## config.mk

```make
export PLATFORM = asap7
export DESIGN_NAME = sig_watchdog
export DESIGN_NICKNAME = d
export VERILOG_FILES = /design/src/rtl/sig_watchdog.sv
export SDC_FILE = /design/constraint.sdc
export NUM_CORES = 1
export LEC_CHECK = 0
export BUFFER_PORTS_ARGS = -buffer_cell BUFx2_ASAP7_75t_R
export CORE_AREA = 1 1 8.7 8.9
export CORNER = TC
export DETAILED_ROUTE_END_ITERATION = 10
export DIE_AREA = 0 0 9.7 9.9
export GPL_TIMING_DRIVEN = 0
export PLACE_DENSITY_LB_ADDON = 0.08
export SLEW_MARGIN = 40
export SYNTH_ARGS = -nofsm -noshare
export SYNTH_HDL_FRONTEND = slang
export SYNTH_SLANG_ARGS = --single-unit
```

## constraint.sdc

```tcl
# times in ps, capacitances in fF
create_clock -name clk -period 270 [get_ports clk]
set_input_delay 54 -clock clk [delete_from_list [all_inputs] [get_ports clk]]
set_output_delay 54 -clock clk [all_outputs]
set_load 2 [all_outputs]
```

## src/rtl/sig_watchdog.sv

```systemverilog
// Rising-edge monitor for the upstream level indicator: counts edges, measures
// the interval between consecutive edges and flags a lost signal after TMAX idle cycles.
module sig_watchdog #(
  parameter int TMAX  = 25010,
  parameter int CBITS = 15,
  parameter int EBITS = 8
) (
  input  logic             clk,
  input  logic             rst,
  input  logic             sig,
  output logic             edge_pulse,
  output logic [CBITS-1:0] period,
  output logic             period_valid,
  output logic [EBITS-1:0] count,
  output logic             timeout
);

  typedef enum logic [1:0] {WAIT, RUN, LOST} state_t;

  state_t           state, state_d;
  logic             sig_q;
  logic [CBITS-1:0] timer;
  logic [CBITS:0]   timer_p1;
  logic [CBITS-1:0] timer_sat;
  logic             edge_det;
  logic             expire;
  logic             timeout_d;

  assign edge_det  = sig & ~sig_q;
  assign timer_p1  = {1'b0, timer} + (CBITS+1)'(1);
  assign timer_sat = (&timer) ? timer : timer_p1[CBITS-1:0];
  assign expire    = timer_p1 >= (CBITS+1)'(TMAX);

  always_ff @(posedge clk) begin
    if (rst) state <= WAIT;
    else     state <= state_d;
  end

  // An edge always wins over a coincident expiry.
  always_comb begin
    state_d = state;
    case (state)
      WAIT, RUN: begin
        if (edge_det)    state_d = RUN;
        else if (expire) state_d = LOST;
      end
      LOST:    if (edge_det) state_d = RUN;
      default: state_d = WAIT;
    endcase
  end

  always_comb begin
    timeout_d = (state_d == LOST);
  end

  always_ff @(posedge clk) begin
    if (rst) begin
      sig_q        <= 1'b0;
      timer        <= '0;
      edge_pulse   <= 1'b0;
      period       <= '0;
      period_valid <= 1'b0;
      count        <= '0;
      timeout      <= 1'b0;
    end else begin
      sig_q      <= sig;
      edge_pulse <= edge_det;
      timeout    <= timeout_d;
      if (edge_det) begin
        count <= count + EBITS'(1);
        timer <= '0;
        // The first edge after reset only starts the measurement.
        if (state != WAIT) begin
          period       <= timer_sat;
          period_valid <= 1'b1;
        end
      end else begin
        timer <= timer_sat;
      end
    end
  end

endmodule

```

==> results of run 1 <==
-- cell usage after synthesis --
master / n / area share [%]
OR3x1_ASAP7_75t_R: 10 / 3.0
AO22x1_ASAP7_75t_R: 1 / 0.45
NAND2x1_ASAP7_75t_R: 8 / 2.4
AOI21x1_ASAP7_75t_R: 9 / 3.6
OAI21x1_ASAP7_75t_R: 4 / 1.6
BUFx6f_ASAP7_75t_R: 1 / 0.50
BUFx3_ASAP7_75t_R: 3 / 0.89
AND3x1_ASAP7_75t_R: 12 / 3.6
AO21x1_ASAP7_75t_R: 4 / 1.2
AOI221x1_ASAP7_75t_R: 1 / 0.70
XOR2x2_ASAP7_75t_R: 1 / 0.55
XNOR2x2_ASAP7_75t_R: 9 / 4.9
OR2x2_ASAP7_75t_R: 5 / 1.5
AO211x2_ASAP7_75t_R: 1 / 0.80
DFFHQNx1_ASAP7_75t_R: 43 / 43
AND2x2_ASAP7_75t_R: 15 / 4.5
NOR2x1_ASAP7_75t_R: 10 / 3.0
OR5x1_ASAP7_75t_R: 3 / 1.2
AND4x1_ASAP7_75t_R: 2 / 0.70
OA211x2_ASAP7_75t_R: 4 / 1.6
OA21x2_ASAP7_75t_R: 11 / 3.8
AND4x2_ASAP7_75t_R: 1 / 0.40
BUFx2_ASAP7_75t_R: 6 / 1.5
AOI211x1_ASAP7_75t_R: 12 / 7.2
OR4x1_ASAP7_75t_R: 5 / 1.7
NOR3x1_ASAP7_75t_R: 3 / 1.6
INVx1_ASAP7_75t_R: 30 / 4.5
-- registers in the layout, summed over array words and instances, names as in the netlist --
signal / flops
edge_pulse: 1
timer: 15
state: 2
period_valid: 1
count: 8
sig_q: 1
period: 15
-- worst max-delay path, cell delays in order, from the launching register on --
cell	delay [ps]
DFFHQNx1_ASAP7_75t_R	69
OR4x1_ASAP7_75t_R	42
BUFx6f_ASAP7_75t_R	22
OR3x1_ASAP7_75t_R	37
XNOR2x2_ASAP7_75t_R	35
AND4x1_ASAP7_75t_R	35
AO211x2_ASAP7_75t_R	29
-- metrics by stage --
step,area (sq um),worst slack (ps),instances,utilization (%)
floorplan,29.39,-22.22,214,-
global placement,32.99,-36.08,297,56.92
detailed placement,32.99,-35.76,297,56.92
CTS,35.44,-12.31,319,61.14
global route,35.56,-19.83,319,61.34
finish,35.56,-12.04,319,61.34
-- path summary, 6_finish.rpt --
kind | start | endpoint
setup / recovery | timer[2] | state[0]
hold / removal | sig | sig_q
hold reg to reg | period[7] | period[7]
setup reg to reg | timer[2] | state[0]
-- cells by family after synthesis --
logic type | after synthesis
simple gates | 74
compound gates | 47
flops | 43
buf+inv | 40
xor+xnor | 10
-- metal layers --
layer,part of all wire (%),routed length (microns)
M3,47,236
M6,0,0
M5,3.8,19
M4,4.6,23
M2,44,221
M7,0,0
-- report_power, final --
group / switching, mW / total, mW / internal (mW)
Sequential: 0.00619 / 0.206 / 0.199
Combinational: 0.0269 / 0.0518 / 0.0249
Clock: 0.0618 / 0.131 / 0.0689
-- area by class of cell --
cell class | instances | area [sq um]
repair buffers | 41 | 3.485
flip-flops and latches | 43 | 12.54
well taps | 56 | 1.633
inverters | 30 | 1.312
clock buffers | 8 | 1.035
fillers | 303 | 22.41
multi-input cells | 131 | 14.65
plain buffers | 10 | 0.9040
-- what timing repair did --
action,CTS,global route
resized for setup,3,3
pin swaps,10,3
setup endpoints to repair,32,28
setup buffers,13,0
gates cloned,1,0
==> results.yml, run 1 <==
sta:
  post-route-worst-setup-slack_ps: -12.04
  maximum_achievable_frequency_ghz: 3.546
  fin_skew_ps: 5.446
  timing.slew.headroom_pct: 75.11
  tightest_hold_margin_ps: 16.43
  tightest_slew_ps: 79.64
  timing_hold_violations_final: 0
  finalSetupViolations: 20
  final_cycle_share_pct: 104.5
  slew_viol_final: 0
  totalNegativeSetupSlack_ps: -112.7
  setup_repair_after_global_routing_missed_its_margin: "true"
  post-route-min-period_ps: 282.0
grt:
  peak_usage_layer_in_the_global_routing_report: "M2"
  gr-usage-m4_pct: 2.026
  grt_overflow_total: 0
  globalRouteTotalUtil_pct: 6.518
  first_pass_grt_wire_length_microns: 811
  grt.m3_usage_pct: 12.91
  grt_max_degree: 14
  vias_in_the_first_global_route: 1819
  grt_util_m2_pct: 14.37
clock_tree:
  cts-root-to-sink-buffers: 2
  clkSlewWorstSetupHoldPaths_ps: 40
  cts_hold_buf: 0
  cts.sinks: 43
  cts-htree-levels: 2
  cts_made_buffers: 5
  clock_latency_ps: 55
  tritoncts_clock_tree: "done"
  cts_root_buffer: "BUFx2_ASAP7_75t_R"
floorplanning:
  die_h_microns: 9.900
  die_area_sq_um: 96.03
  chip_width_microns: 9.700
  ioPinCount: 29
  floorplan.initialDensity_pct: 50.60
  fp-row-count: 28
  design.core.area_sq_um: 57.97
worst_setup_path:
  crit_fanout: 5
  worst_setup_start_kind: "register"
  worst-r2r-setup-slack_ps: -12
  critical_path.endpoint_type: "register"
  cp.arrival_ps: 327
  reg2regPathDepth: 6
  criticalPathCategory: "register to register"
  required_worst_endpoint_ps: 315
yosys:
  syn-cell-area_sq_um: 29.34
  synth_compound_area_share_pct: 20.87
  syn_inst: 214
  postSynthRegisterBits: 43
  synthXorXnorAreaFrac_pct: 5.467
  synth_warnings: 1
  synth_simple_gate_area_share_pct: 23.56
  synth_comb_area_leader: "simple AND/OR/NAND/NOR gates"
  mappedNetlistNets: 217
  synth_area_per_cell_sq_um: 0.1371
  synth_seq_area_share_pct: 42.74
  synth_cell_type_count: 27
  post_synth_fa_ha_maj_area_fraction_pct: 0
cells_and_area:
  share_of_post_route_cells_with_drive_strength_above_1_pct: 40.68
  n_antenna_cell: 0
  nNetsFinal: 265
  layout_common_cells: "43 x DFFHQNx1_ASAP7_75t_R, 38 x BUFx2_ASAP7_75t_R, 30 x INVx1_ASAP7_75t_R"
  area.growth.synth_to_final_pct: 21.22
  layout.cells.most_common: "DFFHQNx1_ASAP7_75t_R"
placement:
  gp_congestion: 0.5134
  dpl.hpwl_microns: 362.2
  buffer_ports.inserted: 27
worst_hold_path:
  min_path_type: "input port to register"
  min_path_cells: 2
routing:
  drtPass1Iterations: 3
  totalWireLength_microns: 499
  drc_errors: 0
  vias_per_cell: 6.176
  detailroute.via_count: 1970
  route.antenna.remaining_nets: 0
  dr_wl_cell_microns: 1.564
  number_of_drc_markers_after_the_initial_detailed_route_iteration: 36
power_and_ir_drop:
  ir_worst_vdd_v: 0.003570
  leakage_power_total_nw: 34.34
  power_density_nw_per_um2: 10910
  final_power_uw: 388.0
outcome:
  status: "complete, but fails checks"
  violations_in_the_final_reports: "setup timing"
run:
  cap_viol_max_count: 0
Power figures use the tool's default switching activity.
==> run 2: changes to the inputs <==
Settings changed: ABC_CLOCK_PERIOD_IN_PS set to 270, MAX_ROUTING_LAYER set to M5.
==> run 2 against run 1 <==
The run still ends with setup timing unresolved. Combinational power about the same. First-iteration DRC count up 33%. Hold slack lost 0.17 ps. Critical path type unchanged. Count of clock-buffer cells in the layout unchanged. Routed wire length decreased by 0.80%. Critical path depth is the same. Sequential power hardly changed.
==> results.yml, run 2 (synthesized netlist as in run 1, its figures left out) <==
worst_setup_path:
  critical_path.endpoint_type: "register"
  crit_path_cell_trace: "OR4x1 -> BUFx6f -> OR3x1 -> XNOR2x2 -> AND4x1 -> AO211x2"
  critical-path-max-stage-delay_ps: 69
  crit_fanout: 5
  timing.critical_path.to: "state[0]"
  worst_path_max_delay_cell: "DFFHQNx1_ASAP7_75t_R"
  criticalPathCategory: "register to register"
  worst-r2r-setup-slack_ps: -12
  cp.arrival_ps: 327
  worst_setup_start_kind: "register"
  reg2regPathDepth: 6
  required_worst_endpoint_ps: 314
  worst_setup_path_startpoint: "timer[2]"
  crit-reg2reg-capture: "state[0]"
  r2r_start: "timer[2]"
floorplanning:
  chip_width_microns: 9.700
  floorplan.initialDensity_pct: 50.60
  die_area_sq_um: 96.03
  fp-row-count: 28
  design.core.area_sq_um: 57.97
  die_h_microns: 9.900
  ioPinCount: 29
routing:
  route.antenna.remaining_nets: 0
  detailroute.via_count: 1973
  drtPass1Iterations: 4
  drc_errors: 0
  totalWireLength_microns: 495
  dr_wl_cell_microns: 1.552
  vias_per_cell: 6.185
  number_of_drc_markers_after_the_initial_detailed_route_iteration: 48
clock_tree:
  cts.sinks: 43
  cts_hold_buf: 0
  clkSlewWorstSetupHoldPaths_ps: 40
  cts_root_buffer: "BUFx2_ASAP7_75t_R"
  cts-htree-levels: 2
  cts_made_buffers: 5
  clock_latency_ps: 55
  tritoncts_clock_tree: "done"
  cts-root-to-sink-buffers: 2
sta:
  setup_repair_after_global_routing_missed_its_margin: "true"
  post-route-worst-setup-slack_ps: -12.29
  maximum_achievable_frequency_ghz: 3.542
  timing.slew.headroom_pct: 74.92
  totalNegativeSetupSlack_ps: -110.0
  slew_viol_final: 0
  post-route-min-period_ps: 282.3
  fin_skew_ps: 5.326
  tightest_slew_ps: 80.27
  finalSetupViolations: 20
  final_cycle_share_pct: 104.6
  timing_hold_violations_final: 0
power_and_ir_drop:
  power_density_nw_per_um2: 10910
  ir_worst_vdd_v: 0.003575
  leakage_power_total_nw: 34.34
  final_power_uw: 387.9
run:
  cap_viol_max_count: 0
outcome:
  violations_in_the_final_reports: "setup timing"
  status: "complete, but fails checks"
placement:
  dpl.hpwl_microns: 362.2
  buffer_ports.inserted: 27
  gp_congestion: 0.5463
worst_hold_path:
  min_path_type: "input port to register"
  origin_of_the_worst_min_delay_path: "rst"
cells_and_area:
  area_used_by_multi_input_combinational_logic_sq_um: 14.65
  n_antenna_cell: 0
  layout_common_cells: "43 x DFFHQNx1_ASAP7_75t_R, 38 x BUFx2_ASAP7_75t_R, 30 x INVx1_ASAP7_75t_R"
  nFillCells: 303
  nNetsFinal: 265
  share_of_post_route_cells_with_drive_strength_above_1_pct: 40.68
  layout.cells.most_common: "DFFHQNx1_ASAP7_75t_R"
  area.growth.synth_to_final_pct: 21.22
  biggest_regs: "period: 15 flops, timer: 15 flops, count: 8 flops"
  seqCellArea_sq_um: 12.54
grt:
  grt_overflow_total: 0
  globalRouteTotalUtil_pct: 8.464
  vias_in_the_first_global_route: 1824
  first_pass_grt_wire_length_microns: 810
  grt_max_degree: 14
==> run 2: power breakdown <==
group	internal (mW)	switching, mW	total, mW
combinational	0.0249	0.0269	0.0518
sequential	0.199	0.00616	0.206
clock	0.0689	0.0616	0.131
total	0.293	0.0947	0.388
==> run 2: per-stage QoR <==
| stage | instances | hold slack (ps) | util [%] | area [sq um] | setup WS, ps |
|---|---|---|---|---|---|
| final | 319 | 16.26 | 61.34 | 35.56 | -12.29 |
| after global routing | 319 | 11.29 | 61.34 | 35.56 | -19.83 |
| after CTS | 319 | 13.69 | 61.14 | 35.44 | -12.34 |
| after detailed placement | 297 | 58.34 | 56.92 | 32.99 | -35.80 |
| after global placement | 297 | 58.46 | 56.92 | 32.99 | -36.13 |
| after floorplan | 214 | 56.49 | - | 29.39 | -22.22 |
==> run 2: how the worst min path moves through the flow <==
stage                            end  slack (ps)  cells after the start
after floorplan           period[11]          56                      1
after global placement     period[8]          58                      1
after detailed placement   period[8]          58                      1
after CTS                  period[1]          14                      2
after global routing           sig_q          11                      2
final                      period[1]          16                      2
==> run 2: area by class of cell <==
class,instances,area share [%]
multi-input combinational,131,41.21
clock buffer,8,2.911
buffer,10,2.542
sequential,43,35.26
inverter,30,3.690
timing repair buffer,41,9.799
tap,56,4.592
==> run 2: routing by layer <==
metal | GRT usage (%) | vias to the layer above | wire [microns]
M1 | - | 814 | -
M2 | 14.29 | 1058 | 217
M3 | 13.01 | 74 | 235
M4 | 1.984 | 27 | 24
M5 | 2.375 | 0 | 18
M6 | - | 0 | 0
M7 | - | - | 0
==> run 2: repair_timing <==
action | 4_1_cts | 5_1_grt
endpoints found under the hold margin | 0 | 0
setup buffers | 13 | 0
cloned | 1 | 0
gates resized for setup | 3 | 3
endpoints found under the setup margin | 32 | 28
pin swaps | 10 | 3
==> run 2: worst max-delay path, delay by kind of cell, from the launching register on <==
family	cells	cell delay, ps
AND/OR/NAND/NOR	3	115
XOR/XNOR	1	35
buffers and inverters	1	22
flip-flops	1	69
AO/OA/AOI/OAI	1	29
==> run 3: changes to the inputs <==
Settings changed: ABC_AREA set to 1, CORE_AREA 1 1 8.7 8.9 to 1 1 8.9 9.1, DIE_AREA 0 0 9.7 9.9 to 0 0 9.9 10.1.
==> run 3 against run 2 <==
Worst setup slack improved by 19 ps. Synthesized cell count increased by 17%. Count of clock-buffer cells in the layout decreased by 2. The flow now finishes without violations. Routed wire length increased by 0.40%. Cell count increased by 11%. Fmax increased by 7.3%. Critical path type unchanged. Combinational power decreased by 24%. Utilization decreased by 1.1 points.
==> results.yml, run 3 <==
outcome:
  status: "complete, no violations"
worst_setup_path:
  crit_top_cell: "NOR2x1_ASAP7_75t_R"
  critical-path-max-stage-delay_ps: 70
  criticalPathCategory: "register to register"
  worst_setup_start_kind: "register"
  crit_path_cell_trace: "NOR2x1 -> NAND2x1 -> NOR2x2 -> NAND2x2 -> XOR2x1 -> OAI21x1 -> NOR2x1 -> AOI21x1 -> AND2x2"
  r2r_start: "timer[4]"
  cp.arrival_ps: 307
  cpLargestDelayFamily: "simple AND/OR/NAND/NOR gates"
  critical_path.endpoint_type: "register"
  reg2regPathDepth: 9
  required_worst_endpoint_ps: 314
  worst_path_max_delay_cell: "DFFHQNx1_ASAP7_75t_R"
  crit-reg2reg-capture: "state[1]"
  cp.buffers_inverters: 0
  worst-r2r-setup-slack_ps: 7
  crit_fanout: 5
yosys:
  synth_simple_gate_area_share_pct: 28.44
  yosys-top-cells-area: "DFFHQNx1_ASAP7_75t_R 40%, NOR2x1_ASAP7_75t_R 10%, AOI21x1_ASAP7_75t_R 7.1%, INVx1_ASAP7_75t_R 6.2%, AO21x1_ASAP7_75t_R 5.6%"
  synthXorXnorAreaFrac_pct: 3.648
  postSynthRegisterBits: 43
  synth_compound_area_share_pct: 19.08
  ys.flop_type: "DFFHQNx1_ASAP7_75t_R"
  postSynth.asyncResetShare_pct: 0
  synth_seq_area_share_pct: 40.22
  synth.cells.most_frequent: "44 x INVx1_ASAP7_75t_R, 43 x DFFHQNx1_ASAP7_75t_R, 36 x NOR2x1_ASAP7_75t_R, 20 x AO21x1_ASAP7_75t_R, 19 x AOI21x1_ASAP7_75t_R"
  syn-cell-area_sq_um: 31.17
  synth_comb_area_leader: "simple AND/OR/NAND/NOR gates"
  synth.top_cell.area_share_pct: 40.22
  synth_warnings: 1
  synth.largest_area_cell: "DFFHQNx1_ASAP7_75t_R"
  syn_inst: 250
  synth_cell_type_count: 28
  post_synth_fa_ha_maj_area_fraction_pct: 0
  cell_with_the_most_instances_after_synthesis: "INVx1_ASAP7_75t_R"
  synth_area_per_cell_sq_um: 0.1247
  mappedNetlistNets: 253
power_and_ir_drop:
  p_switching_uw: 88.88
  comb_power_share_pct: 11.0
  power_density_nw_per_um2: 9722
  leakage_power_total_nw: 34.47
  power.switching_fraction_pct: 24.75
  power_frac_clock_pct: 33.3
  share_seq_of_total_power_pct: 55.8
  final_power_uw: 359.1
  cell_internal_pwr_uw: 270.1
  ir_worst_vdd_v: 0.002674
floorplanning:
  floorplan.initialDensity_pct: 50.84
  fp-row-count: 29
  die_h_microns: 10.10
  design.core.area_sq_um: 61.31
  die_area_sq_um: 99.99
  ioPinCount: 29
  chip_width_microns: 9.900
sta:
  fin_skew_ps: 5.746
  tightest_slew_ps: 70.42
  post-route-worst-setup-slack_ps: 6.921
  slew_viol_final: 0
  finalSetupViolations: 0
  final_cycle_share_pct: 97.44
  setup_repair_after_global_routing_missed_its_margin: "true"
  post-route-min-period_ps: 263.1
  timing.slew.headroom_pct: 77.99
  maximum_achievable_frequency_ghz: 3.801
  timing_hold_violations_final: 0
  tightest_hold_margin_ps: 15.81
cells_and_area:
  n_antenna_cell: 0
  nNetsFinal: 298
  area_used_by_multi_input_combinational_logic_sq_um: 16.20
  share_of_post_route_cells_with_drive_strength_above_1_pct: 32.20
  biggest_regs: "period: 15 flops, timer: 15 flops, count: 8 flops"
  layout_common_cells: "43 x INVx1_ASAP7_75t_R, 43 x DFFHQNx1_ASAP7_75t_R, 37 x BUFx2_ASAP7_75t_R"
  seqCellArea_sq_um: 12.54
  area.growth.synth_to_final_pct: 18.48
  nFillCells: 352
clock_tree:
  cts-root-to-sink-buffers: 2
  clock_latency_ps: 56
  cts.sinks: 43
  cts_root_buffer: "BUFx2_ASAP7_75t_R"
  tritoncts_clock_tree: "done"
  clkSlewWorstSetupHoldPaths_ps: 40
  cts_made_buffers: 5
  cts-htree-levels: 2
worst_hold_path:
  origin_of_the_worst_min_delay_path: "sig"
  min_path_cells: 2
  min_path_type: "input port to register"
  holdPathEnd: "sig_q"
grt:
  vias_in_the_first_global_route: 1917
  grt_max_degree: 14
  first_pass_grt_wire_length_microns: 807
  grt_overflow_total: 0
  globalRouteTotalUtil_pct: 8.327
routing:
  drtPass1Iterations: 2
  drc_errors: 0
  number_of_drc_markers_after_the_initial_detailed_route_iteration: 4
  route.antenna.remaining_nets: 0
  detailroute.via_count: 1956
  dr_wl_cell_microns: 1.408
  totalWireLength_microns: 497
  vias_per_cell: 5.541
placement:
  dp_slack_ps: -4.012
  buffer_ports.inserted: 27
  dpl.hpwl_microns: 384.9
  gp_congestion: 0.5734
run:
  cap_viol_max_count: 0
run 3: cell count changes in the layout (fill, tap and decap cells not counted), sizes merged, moves of 10 or more:
cell / change
NOR2: +28
INV: +19
AO21: +16
AOI211: -12
AOI21: +10
OR3: -10
run 3: per-layer routing:
layer / global-route usage [%] / up-vias / wire, microns
M1: - / 863 / -
M2: 13.37 / 1002 / 210
M3: 13.40 / 72 / 241
M4: 1.744 / 19 / 26
M5: 2.545 / 0 / 18
M6: - / 0 / 0
M7: - / - / 0
run 3: power groups by stage:
stage	clock [mW]	sequential (mW)	combinational, mW
4_1_cts	0.121	0.200	0.0396
5_1_grt	0.127	0.201	0.0416
6_report	0.119	0.200	0.0394
3_3_place_gp	0	0.209	0.0385
3_5_place_dp	0	0.209	0.0388
2_1_floorplan	0	0.209	0.0296
run 3: logic make-up (layout without fill, tap and decap cells):
kind of cell / after synthesis / count (layout)
XOR/XNOR: 7 / 7
buffers and inverters: 54 / 99
flip-flops: 43 / 43
AND/OR/NAND/NOR: 89 / 89
AO/OA/AOI/OAI: 57 / 57
run 3: how the worst max path moves through the flow:
stage | start | end | slack, ps | depth (start not counted)
finish | timer[4] | state[1] | 7 | 9
global route | timer[1] | timer[6] | -2 | 7
CTS | timer[5] | state[0] | 0.8 | 9
detailed placement | timer[0] | state[0] | -4 | 9
global placement | timer[0] | state[0] | -1 | 9
floorplan | timer[0] | state[1] | 14 | 9
run 3: repair_timing:
action                     in CTS  in global routing
gates resized for setup         0                  4
pin swaps                       1                  3
hold buffers                    0                  0
setup endpoints to repair      10                 11
setup buffers                   4                  7
run 3: area by class of cell:
class / instances / area share (%)
sequential: 43 / 33.95
clock buffer: 6 / 2.171
tap: 58 / 4.580
inverter: 48 / 6.080
clock inverter: 1 / 0.1974
multi-input combinational: 153 / 43.86
buffer: 6 / 1.224
timing repair buffer: 38 / 7.935
run 3: through the flow:
step,utilization [%],area [sq um],cells,TNS (ps)
6_report,60.24,36.93,353,0
5_1_grt,60.24,36.93,353,-7.649
4_1_cts,58.81,36.06,346,0
3_5_place_dp,56.81,34.83,335,-6.607
3_3_place_gp,56.81,34.83,335,-1.139
2_1_floorplan,-,31.17,250,0
run 3: worst reg2reg max path, delay by kind of cell, from the launching register on:
kind,cells,stage delay [ps]
AND/OR/NAND/NOR,6,123
XOR/XNOR,1,31
flip-flops,1,70
AO/OA/AOI/OAI,2,29
